$ cat src/rtl/adder_arb_pkg.sv
// adder_arb_pkg: FSM encoding, default sizes and operand-slice helper for adder_arbiter
package adder_arb_pkg;
  typedef enum logic [1:0] {IDLE = 2'd0, ISSUE = 2'd1, WAIT = 2'd2, RESP = 2'd3} state_t;
  localparam int DEF_WIDTH = 4;
  localparam int DEF_NREQ = 4;
  function automatic int slice_lo(input int idx, input int width);
    return idx * width;
  endfunction
endpackage

$ cat src/rtl/adder_arbiter_rr_picker.sv
// rr_picker: first set request bit scanning upward from ptr with wrap
module rr_picker #(
  parameter int NREQ = 4,
  parameter int IW = $clog2(NREQ)
) (
  input  logic [NREQ-1:0] req,
  input  logic [IW-1:0]   ptr,
  output logic            valid,
  output logic [IW-1:0]   idx
);
  logic [IW-1:0] cand;
  always_comb begin
    valid = |req;
    idx = '0;
    cand = '0;
    // scan farthest offset first so the nearest match overwrites
    for (int k = NREQ - 1; k >= 0; k--) begin
      cand = IW'((int'(ptr) + k) % NREQ);
      if (req[cand]) idx = cand;
    end
  end
endmodule

$ cat src/rtl/adder_arbiter.sv
// adder_arbiter: round-robin sequencer sharing one registered adder among NREQ requesters
module adder_arbiter
  import adder_arb_pkg::*;
#(
  parameter int NREQ = DEF_NREQ,
  parameter int WIDTH = DEF_WIDTH
) (
  input  logic                  Clk,
  input  logic                  Rst_n,
  input  logic [NREQ-1:0]       Req,
  input  logic [NREQ*WIDTH-1:0] Req_A,
  input  logic [NREQ*WIDTH-1:0] Req_B,
  output logic [NREQ-1:0]       Gnt,
  output logic [NREQ-1:0]       Done,
  output logic [WIDTH-1:0]      Res_Sum,
  output logic                  Res_Ovf,
  output logic                  Busy,
  output logic [WIDTH-1:0]      Add_A,
  output logic [WIDTH-1:0]      Add_B,
  output logic                  Add_En,
  input  logic [WIDTH-1:0]      Add_Sum,
  input  logic                  Add_Ovf
);
  localparam int IW = $clog2(NREQ);
  state_t state_q, state_d;
  logic [IW-1:0] ptr_q, ptr_d, idx_q, idx_d, pick_idx;
  logic pick_valid;
  logic [WIDTH-1:0] a_q, a_d, b_q, b_d, sum_q, sum_d;
  logic ovf_q, ovf_d;
  rr_picker #(.NREQ(NREQ)) u_pick (
    .req(Req),
    .ptr(ptr_q),
    .valid(pick_valid),
    .idx(pick_idx)
  );
  always_comb begin
    state_d = state_q;
    ptr_d = ptr_q;
    idx_d = idx_q;
    a_d = a_q;
    b_d = b_q;
    sum_d = sum_q;
    ovf_d = ovf_q;
    case (state_q)
      IDLE: if (pick_valid) begin
        idx_d = pick_idx;
        a_d = Req_A[slice_lo(int'(pick_idx), WIDTH) +: WIDTH];
        b_d = Req_B[slice_lo(int'(pick_idx), WIDTH) +: WIDTH];
        state_d = ISSUE;
      end
      ISSUE: state_d = WAIT;
      WAIT: begin
        sum_d = Add_Sum;
        ovf_d = Add_Ovf;
        state_d = RESP;
      end
      RESP: begin
        ptr_d = (idx_q == IW'(NREQ - 1)) ? '0 : idx_q + IW'(1);
        state_d = IDLE;
      end
    endcase
  end
  always_ff @(posedge Clk or negedge Rst_n) begin
    if (!Rst_n) begin
      state_q <= IDLE;
      ptr_q <= '0;
      idx_q <= '0;
      a_q <= '0;
      b_q <= '0;
      sum_q <= '0;
      ovf_q <= 1'b0;
    end else begin
      state_q <= state_d;
      ptr_q <= ptr_d;
      idx_q <= idx_d;
      a_q <= a_d;
      b_q <= b_d;
      sum_q <= sum_d;
      ovf_q <= ovf_d;
    end
  end
  assign Busy = state_q != IDLE;
  assign Gnt = Busy ? NREQ'(1) << idx_q : '0;
  assign Done = (state_q == RESP) ? NREQ'(1) << idx_q : '0;
  assign Add_En = state_q == ISSUE;
  assign Add_A = a_q;
  assign Add_B = b_q;
  assign Res_Sum = sum_q;
  assign Res_Ovf = ovf_q;
endmodule

$ cat config.mk
export PLATFORM = asap7
export DESIGN_NAME = adder_arbiter
export DESIGN_NICKNAME = d
export VERILOG_FILES = /design/src/rtl/adder_arb_pkg.sv /design/src/rtl/adder_arbiter_rr_picker.sv /design/src/rtl/adder_arbiter.sv
export SDC_FILE = /design/constraint.sdc
export NUM_CORES = 1
export LEC_CHECK = 0
export BUFFER_PORTS_ARGS = -buffer_cell BUFx2_ASAP7_75t_R
export CORE_UTILIZATION = 35
export CORNER = TC
export CTS_CLUSTER_DIAMETER = 10
export DETAILED_ROUTE_END_ITERATION = 8
export PLACE_DENSITY = 0.61
export SYNTH_ARGS = -nofsm -noshare
export SYNTH_HDL_FRONTEND = slang
export SYNTH_HIERARCHICAL = 1
export SYNTH_MINIMUM_KEEP_SIZE = 0
export SYNTH_SLANG_ARGS = --single-unit
$ cat constraint.sdc
# times in ps, capacitances in fF
create_clock -name Clk -period 390 [get_ports Clk]
set_input_delay 78 -clock Clk [delete_from_list [all_inputs] [get_ports Clk]]
set_output_delay 78 -clock Clk [all_outputs]
set_load 2 [all_outputs]
==> impl_metrics.json, run 1 <==
{
  "worstSetupStartpointType": "flop",
  "r2r_cells": 7,
  "timing_limited_maximum_frequency_ghz": 3.155,
  "synth.cell_area_sq_um": 17.67,
  "clk_transition_reported_paths_ps": 33,
  "grt_pass1_wl_microns": 672,
  "max-clock-path-buffers": 2,
  "drt_wl_total_microns": 405,
  "cts_setup_buffers": 0,
  "design.die.area_sq_um": 82.90,
  "vdd_drop_max_uv": 2263,
  "clkLatencyLatePin_ps": 46,
  "std_cell_core_area_sq_um": 49.66,
  "powerDensity_nw_per_um2": 15080,
  "syn_avg_cell_area_sq_um": 0.1309,
  "finalSetupViolations": 0,
  "cp_slowest_cell": "DFFASRHQNx1",
  "synth_cell_type_count": 26,
  "ys_seq_area_frac": 0.4076,
  "first_iter_violations": 30,
  "m3WireLength_microns": 170,
  "crit_arrival_ps": 239,
  "gpl_congestion": 0.5189,
  "setup.worst_path.end_class": "output port",
  "die_width_microns": 9.105,
  "buffers_added_on_ports": 65,
  "cp_num_buf_inv": 2,
  "ports_placed_on_the_boundary": 66,
  "finalMaxSlewViolations": 0,
  "power.leakage_nw": 17.01,
  "post_synth_inst_count": 135,
  "maxSlewHeadroom": 0.7108,
  "first_global_vias": 1507,
  "cell_chain_critical_path": "NOR2x1 > NAND2x1 > INVx1 > BUFx2",
  "worst_ep_required_time_ps": 312,
  "chipHeight_microns": 9.105,
  "skew_ps": 3.265,
  "viasPerCell": 5.533,
  "diodes_inserted": 0,
  "yosys_warnings": 33,
  "placement_rows": 26,
  "layout.nets": 262,
  "ant_nets": 0,
  "gr-total-overflow": 0,
  "timing.hold.worst.class": "input pin to async pin",
  "fillerInstances": 305,
  "global_route_total_usage_across_every_layer": 0.06442,
  "layout-drive-gt1-share": 0.5092,
  "cts-buffers-inserted": 3,
  "total_negative_slack_ps": 0,
  "fin_crit_period_ps": 317.0,
  "dp.final_hpwl_microns": 327.7,
  "m2_wire_length_microns": 157,
  "fin_total_pwr_mw": 0.3714,
  "critical-path-top-delay-family": "flip-flops",
  "hold_viol_final": 0,
  "m4_length_microns": 61,
  "worst_slew_pin_slew_ps": 92.56,
  "ctsHoldBuffers": 0,
  "clock_tree_from_tritoncts": "done",
  "post_cts_resized": 0,
  "dr.pass1.iters": 3,
  "final_min_period_over_clock_period": 0.8128,
  "grt_setup_unrepaired": "false",
  "pin_count_of_the_biggest_net_entering_global_routing": 20,
  "cts_htree_levels": 1,
  "syn_to_final_growth_pct": 39.36,
  "cts.sinks": 19,
  "outcome": "complete, no violations",
  "worstSetupPathDepth": 4,
  "max_stage_delay_ps": 92,
  "final_routed_wire_length_divided_by_cell_count_microns": 1.500,
  "max_cap_viol_count": 0,
  "critPathMaxFanout": 7,
  "setup.worst_path.class": "flop to output port",
  "floorplan.initialDensity": 0.3558,
  "vias": 1494,
  "remaining_routing_drc_violations": 0,
  "root_buffer": "BUFx2",
  "synth_seq_cells": 19
}
[synthesized netlist by cell type]
library cell,count,area share
NAND2x1,5,0.025
AND3x1,9,0.045
OAI21x1,1,0.0066
BUFx6f,1,0.0083
OR3x1,2,0.0099
XOR2x2,1,0.0091
OA21x2,5,0.029
OR2x4,6,0.040
INVx2,2,0.0066
AO221x2,1,0.0091
AO221x1,7,0.058
NAND3x1,1,0.0091
AND4x2,1,0.0066
AOI21x1,1,0.0066
NOR2x1,5,0.025
OR4x2,1,0.0066
AND2x2,12,0.059
INVx1,21,0.052
AO21x1,17,0.084
DFFASRHQNx1,19,0.41
OA211x2,9,0.059
OA22x2,1,0.0083
BUFx2,2,0.0083
TIEHIx1,1,0.0025
BUFx3,2,0.0099
OR2x2,2,0.0099
[registers in the layout (all words and copies together), names as in the netlist]
signal / cells
Res_Sum: 4
idx_q: 2
Res_Ovf: 1
state_q: 2
Add_A: 4
ptr_q: 2
Add_B: 4
[metal layers]
metal  track usage  share of wire  vias up
M7               0              0        -
M6               0              0        0
M5         0.01826          0.040        0
M4         0.04214           0.15       22
M3          0.1179           0.42       93
M2          0.1385           0.39      773
M1               -              -      606
[metrics by stage]
stage | utilization | area, sq um | hold WS, ps | cells | setup slack, ps
floorplan | - | 18.46 | 56.84 | 153 | 104.8
global placement | 0.4900 | 24.33 | 69.71 | 266 | 75.97
detailed placement | 0.4900 | 24.33 | 70.06 | 266 | 70.14
CTS | 0.4959 | 24.63 | 36.73 | 270 | 71.36
global route | 0.4959 | 24.63 | 35.58 | 270 | 59.88
finish | 0.4959 | 24.63 | 36.11 | 270 | 73.01
[cells by family after synthesis]
| logic type | share of synthesized area |
|---|---|
| xor gates and xnor gates | 0.009076 |
| DFF | 0.4076 |
| AOI/OAI and AO/OA | 0.2607 |
| other | 0.002475 |
| and+or+nand+nor | 0.2351 |
| buffers and inverters | 0.08498 |
[area by class of cell]
class,count,area [sq um],area share
clock buffer,4,0.2916,0.01184
inverter,23,1.035,0.04204
multi-input combinational,87,8.923,0.3623
sequential,19,7.203,0.2925
tap,52,1.516,0.06157
tie,19,0.8311,0.03375
timing repair buffer,66,4.826,0.1960
[cells in the final DEF (no fill, tap or decap), drive strengths merged, types with 2 or more instances in the layout]
cell / netlist / layout
INV: 23 / 23
AND3: 9 / 9
AO21: 17 / 17
OR3: 2 / 2
AO221: 8 / 8
OA211: 9 / 9
BUF: 5 / 70
NAND2: 5 / 5
TIEHI: 1 / 19
NOR2: 5 / 5
AND2: 12 / 12
OR2: 8 / 8
DFFASRHQN: 19 / 19
OA21: 5 / 5
[report_power, final]
part	internal [mW]	leakage (nW)	switching [mW]
Sequential	0.100	3.32	0.0181
Clock	0.0105	0.273	0.0178
Combinational	0.112	13.4	0.113
Total	0.223	17.0	0.149
[worst paths after layout]
path | end | slack, ps | startpoint
setup / recovery | Done[3] | 73 | state_q[1]
hold / removal | ptr_q[1] | 36 | Rst_n
setup reg to reg | Add_A[3] | 83 | ptr_q[1]
hold reg to reg | Res_Sum[3] | 68 | Res_Sum[3]
max in group asynchronous | Res_Sum[2] | 330 | Rst_n
min in group Clk | Res_Sum[1] | 59 | Add_Sum[1]
(Power assumes the default switching activity.)
==> run 2, diff against run 1 <==
Settings changed: PLACE_DENSITY 0.61 to 0.64.
Clock period 390 ps to 265 ps, I/O delays scaled along.
==> run 2 against run 1 <==
Effect of this change: highest routed layer unchanged; global-route usage up 0.22 points; utilization increased by 4.8 points; cell count is 7.8% higher; critical path depth rose by 3; sequential share of layout area is 2.6 points lower; clock power increased by 47%; combinational power is 84% higher; clock skew grew 0.51 ps; largest cell class unchanged; the run now ends with negative setup slack unresolved; non-clock buffer count up 19; hold slack got worse by 24 ps; total power increased by 68%; die area did not move.
==> impl_metrics.json, run 2 (synthesized netlist as in run 1, its figures left out) <==
{
  "cts-buffers-inserted": 3,
  "clk_transition_reported_paths_ps": 33,
  "power.leakage_nw": 20.34,
  "layout_setup_ws_ps": -21.03,
  "busiest_layer": "M3",
  "clock_tree_from_tritoncts": "done",
  "outcome": "finished, violations left",
  "gpl_congestion": 0.5078,
  "vias": 1634,
  "ports_placed_on_the_boundary": 66,
  "timing.hold.worst.class": "input pin to async pin",
  "ctsHoldBuffers": 0,
  "drt_wl_total_microns": 451,
  "critPathMaxFanout": 8,
  "final_min_period_over_clock_period": 1.079,
  "ant_nets": 0,
  "cp_num_buf_inv": 1,
  "m2_usage": 0.1325,
  "gr-total-overflow": 0,
  "dr.pass1.iters": 4,
  "cp_slowest_cell": "DFFASRHQNx1",
  "cell_chain_critical_path": "INVx2 > NAND2x1 > AO21x1 > OA211x2 > OR2x4 > OA211x2 > AO221x1",
  "final_common_cell": "BUFx2",
  "area.sequential_sq_um": 7.203,
  "die_width_microns": 9.105,
  "grt_setup_unrepaired": "true",
  "flop_pwr_share": 0.272,
  "global_route.usage.m3": 0.1341,
  "timing.rr.start": "ptr_q[1]",
  "clockPowerShare": 0.067,
  "viasPerCell": 5.615,
  "layout.nets": 283,
  "setup.worst_path.class": "flop to flop",
  "chipHeight_microns": 9.105,
  "buffers_added_on_ports": 65,
  "global_route_total_usage_across_every_layer": 0.06661,
  "first_global_vias": 1611,
  "cts_htree_levels": 1,
  "r2r_cells": 7,
  "diodes_inserted": 0,
  "dp.final_hpwl_microns": 324.3,
  "worstSetupStartpointType": "flop",
  "path_common_cell": "OA211x2",
  "critical-path-top-delay-family": "compound AO/OA/AOI/OAI gates",
  "placement_rows": 26,
  "floorplan.initialDensity": 0.3558,
  "fin_total_pwr_mw": 0.6259,
  "powerDensity_nw_per_um2": 23150,
  "hold_viol_final": 0,
  "layout-drive-gt1-share": 0.5649,
  "finalMaxSlewViolations": 0,
  "remaining_routing_drc_violations": 0,
  "clkLatencyLatePin_ps": 45,
  "pin_count_of_the_biggest_net_entering_global_routing": 20,
  "grt_pass1_wl_microns": 693,
  "violations_in_the_final_reports": "negative setup slack",
  "max_stage_delay_ps": 65,
  "maxSlewHeadroom": 0.7319,
  "max_cap_viol_count": 0,
  "timing_limited_maximum_frequency_ghz": 3.496,
  "syn_to_final_growth_pct": 52.97,
  "fillerInstances": 294,
  "worst_ep_required_time_ps": 311,
  "intPower_mw": 0.3830,
  "setup.worst_path.end_class": "flop",
  "total_negative_slack_ps": -153.6,
  "r2r_slack_ps": -21,
  "most-common-layout-cells": "BUFx2 (62), BUFx3 (25), DFFASRHQNx1 (19), TIEHIx1 (19), INVx1 (19)",
  "design.die.area_sq_um": 82.90,
  "grt_util_m4": 0.04162,
  "worst_slew_pin_slew_ps": 85.79,
  "p_sw_mw": 0.2428,
  "cts.sinks": 19,
  "vdd_drop_max_uv": 3770,
  "comb_power_share": 0.661,
  "final_routed_wire_length_divided_by_cell_count_microns": 1.550,
  "first_iter_violations": 34,
  "std_cell_core_area_sq_um": 49.66,
  "r2r_end": "Add_A[0]",
  "max-clock-path-buffers": 2,
  "fin_crit_period_ps": 286.0,
  "switching_share": 0.3880,
  "finalSetupViolations": 13,
  "crit_arrival_ps": 332,
  "skew_ps": 3.772,
  "root_buffer": "BUFx2",
  "multi_input_comb_area_sq_um": 9.273
}
==> run 2: worst max-delay path by stage <==
| stage | start | end | cells past startpoint |
|---|---|---|---|
| after floorplan | ptr_q[1] | Add_B[2] | 8 |
| after detailed placement | ptr_q[1] | Add_A[0] | 7 |
| after CTS | ptr_q[1] | Add_B[3] | 7 |
| final | ptr_q[1] | Add_A[0] | 7 |
| after global placement | Req[2] | Add_B[0] | 7 |
| after global routing | ptr_q[1] | Add_A[0] | 7 |
==> run 2: power groups by stage <==
stage                     Combinational [mW]  Sequential [mW]  Clock [mW]
final                                  0.414            0.170      0.0416
after global routing                   0.433            0.173      0.0442
after CTS                              0.388            0.170      0.0422
after detailed placement               0.343            0.180           0
after global placement                 0.342            0.180           0
after floorplan                        0.262            0.170           0
==> run 2: worst reg2reg max path: stages, from the launching register on <==
cell and delay (ps):
DFFASRHQNx1 65, INVx2 20, NAND2x1 13, AO21x1 25, OA211x2 53, OR2x4 40, OA211x2 37, AO221x1 32
==> run 2: final cells by class <==
| class | instances | share of cell area |
|---|---|---|
| flip-flops and latches | 19 | 0.2665 |
| well taps | 52 | 0.05609 |
| multi-input cells | 88 | 0.3430 |
| clock buffers | 4 | 0.01079 |
| inverters | 23 | 0.04153 |
| tie cells | 19 | 0.03074 |
| repair inverters | 1 | 0.003236 |
| repair buffers | 85 | 0.2481 |
==> run 2: stage by stage <==
| stage | cell area, sq um | utilization | setup WS [ps] | hold WS [ps] | std cells |
|---|---|---|---|---|---|
| 2_1_floorplan | 18.47 | - | -10.95 | 31.84 | 153 |
| 3_3_place_gp | 24.96 | 0.5026 | -23.07 | 67.98 | 273 |
| 3_5_place_dp | 24.96 | 0.5026 | -24.03 | 68.63 | 273 |
| 4_1_cts | 26.19 | 0.5273 | -17.45 | 12.43 | 286 |
| 5_1_grt | 27.03 | 0.5443 | -24.18 | 11.38 | 291 |
| 6_report | 27.03 | 0.5443 | -21.03 | 11.61 | 291 |
==> run 2: routing by layer <==
metal / routed length, microns / share of wire
M4: 64 / 0.14
M7: 0 / 0
M2: 159 / 0.35
M3: 212 / 0.47
M5: 15 / 0.033
M6: 0 / 0
==> run 2: timing repair <==
item	4_1_cts	5_1_grt
endpoints found under the hold margin	0	0
pin swaps	4	7
setup endpoints to repair	19	18
setup buffers	8	4
cloned	1	1
resized for setup	5	14
==> run 3, diff against run 2 <==
Settings changed: CELL_PAD_IN_SITES_DETAIL_PLACEMENT from default to 1, CELL_PAD_IN_SITES_GLOBAL_PLACEMENT from default to 2, CORE_UTILIZATION 35 to 25, PLACE_DENSITY 0.64 to 0.74.
==> run 3 against run 2 <==
Effect of this change: the run still ends with negative setup slack unresolved; worst setup slack improved by 3.9 ps; global-route usage fell by 0.81 points; utilization fell by 13 points; total power rose by 6.7%; sequential share of layout area fell by 1.0 points; flip-flop and latch count did not move; cell count rose by 3.8%; critical endpoint is now Add_A[3].
==> impl_metrics.json, run 3 (synthesized netlist as in run 1, its figures left out) <==
{
  "worstSetupStartpointType": "flop",
  "outcome": "finished, violations left",
  "die_width_microns": 10.41,
  "std_cell_core_area_sq_um": 67.80,
  "chipHeight_microns": 10.41,
  "diodes_inserted": 0,
  "gr-total-overflow": 0,
  "syn_to_final_growth_pct": 59.16,
  "postLayoutCoreUtil": 0.4148,
  "path_common_cell": "OA211x2",
  "root_buffer": "BUFx2",
  "fin_crit_period_ps": 282.2,
  "pin_count_of_the_biggest_net_entering_global_routing": 20,
  "clockPowerShare": 0.084,
  "gpl_congestion": 0.5151,
  "grt_setup_unrepaired": "true",
  "maxSlewHeadroom": 0.7309,
  "grt_pass1_wl_microns": 817,
  "cts_htree_levels": 1,
  "hold_viol_final": 0,
  "setup.worst_path.class": "flop to flop",
  "viasPerCell": 5.546,
  "buffers_added_on_ports": 65,
  "fin_total_pwr_mw": 0.6676,
  "first_iter_violations": 32,
  "clock_tree_from_tritoncts": "done",
  "finalMaxSlewViolations": 0,
  "final_min_period_over_clock_period": 1.065,
  "stdcell_count": 302,
  "drt_wl_total_microns": 519,
  "layout.nets": 286,
  "violations_in_the_final_reports": "negative setup slack",
  "cts.sinks": 19,
  "final_common_cell": "BUFx2",
  "intPower_mw": 0.4126,
  "dp.final_hpwl_microns": 382.5,
  "layout-drive-gt1-share": 0.5744,
  "cp_slowest_cell": "DFFASRHQNx1",
  "crit_arrival_ps": 325,
  "max_cap_viol_count": 0,
  "setup.worst_path.end_class": "flop",
  "first_global_vias": 1661,
  "comb_power_share": 0.666,
  "vias": 1675,
  "p_sw_mw": 0.2550,
  "worst_ep_required_time_ps": 308,
  "fin_hold_ws_ps": 5.603,
  "ant_nets": 0,
  "power.leakage_nw": 21.64,
  "cp_num_buf_inv": 1,
  "clkLatencyLatePin_ps": 48,
  "vdd_drop_max_uv": 3825,
  "design.die.area_sq_um": 108.3,
  "dr.pass1.iters": 4,
  "floorplan.initialDensity": 0.2606,
  "ports_placed_on_the_boundary": 66,
  "finalSetupViolations": 12,
  "clk_transition_reported_paths_ps": 38,
  "timing.hold.worst.class": "input pin to async pin",
  "cell_chain_critical_path": "INVx2 > NAND2x1 > AO21x1 > OA211x2 > OR2x6 > OA211x2 > AO221x1",
  "timing_limited_maximum_frequency_ghz": 3.544,
  "powerDensity_nw_per_um2": 23740,
  "final_routed_wire_length_divided_by_cell_count_microns": 1.719,
  "switching_share": 0.3819,
  "skew_ps": 6.039,
  "global_route_total_usage_across_every_layer": 0.05847,
  "post-place-ws_ps": -25.10,
  "layout_setup_ws_ps": -17.16,
  "fillerInstances": 482,
  "max-clock-path-buffers": 2,
  "cts-buffers-inserted": 3,
  "critPathMaxFanout": 6,
  "ctsHoldBuffers": 0,
  "critical-path-top-delay-family": "compound AO/OA/AOI/OAI gates",
  "placement_rows": 30,
  "remaining_routing_drc_violations": 0,
  "max_stage_delay_ps": 67,
  "worst_slew_pin_slew_ps": 86.10,
  "flop_pwr_share": 0.250,
  "most-common-layout-cells": "BUFx2 (60), BUFx3 (23), DFFASRHQNx1 (19), TIEHIx1 (19), INVx1 (19)",
  "post-place-cells": 281
}
==> run 3: changes by cell type in the layout (fill, tap and decap cells not counted), moves of 2 or more <==
cell    change
OR2x4       -3
BUFx3       -2
BUFx2       -2
BUFx6f      +3
OR2x6       +3
==> run 3: stage by stage <==
step	instance area (sq um)	setup TNS, ps
after floorplan	18.47	-17.04
after global placement	25.25	-175.1
after detailed placement	25.25	-201.3
after CTS	27.34	-146.5
after global routing	28.12	-187.8
final	28.12	-101.8
==> run 3: what timing repair did <==
item                                    in CTS  in global routing
setup buffers                               10                  3
endpoints found under the setup margin      19                 17
gates cloned                                 3                  1
resized for setup                           11                 13
pin swaps                                    6                 20
==> run 3: final cells by class <==
class / count / area (sq um) / share of cell area
Timing Repair Buffer: 86 / 7.013 / 0.2494
Tie cell: 19 / 0.8311 / 0.02955
Timing Repair inverter: 1 / 0.07290 / 0.002592
Sequential cell: 19 / 7.203 / 0.2561
Inverter: 23 / 1.094 / 0.03888
Tap cell: 60 / 1.750 / 0.06221
Clock buffer: 4 / 0.4228 / 0.01503
Multi-Input combinational cell: 90 / 9.739 / 0.3463
==> run 3: worst reg2reg max path, stage delays in order, from the launching register on <==
cell	delay (ps)
DFFASRHQNx1	67
INVx2	21
NAND2x1	12
AO21x1	26
OA211x2	52
OR2x6	32
OA211x2	36
AO221x1	31
==> run 3: metal layers <==
| layer | wire (microns) | up-vias | track usage |
|---|---|---|---|
| M1 | - | 663 | - |
| M4 | 72 | 26 | 0.04139 |
| M3 | 221 | 113 | 0.1043 |
| M5 | 18 | 0 | 0.01691 |
| M6 | 0 | 0 | 0 |
| M7 | 0 | - | 0 |
| M2 | 206 | 873 | 0.1262 |
==> run 3: final timing paths <==
check	endpoint	from	cells after the start	slack [ps]
max in group asynchronous	Add_A[0]	Rst_n	1	229
setup / recovery	Add_A[3]	ptr_q[1]	7	-17
min in group Clk	Res_Ovf	Add_Ovf	3	30
hold reg to reg	Res_Sum[0]	Res_Sum[0]	2	67
hold / removal	ptr_q[1]	Rst_n	1	6
setup reg to reg	Add_A[3]	ptr_q[1]	7	-17
==> run 3: power by group through the flow <==
| stage | Clock (mW) | Combinational, mW | Sequential, mW |
|---|---|---|---|
| after floorplan | 0 | 0.262 | 0.170 |
| after global placement | 0 | 0.348 | 0.180 |
| after detailed placement | 0 | 0.350 | 0.181 |
| after CTS | 0.0560 | 0.422 | 0.168 |
| after global routing | 0.0590 | 0.466 | 0.170 |
| final | 0.0558 | 0.445 | 0.167 |
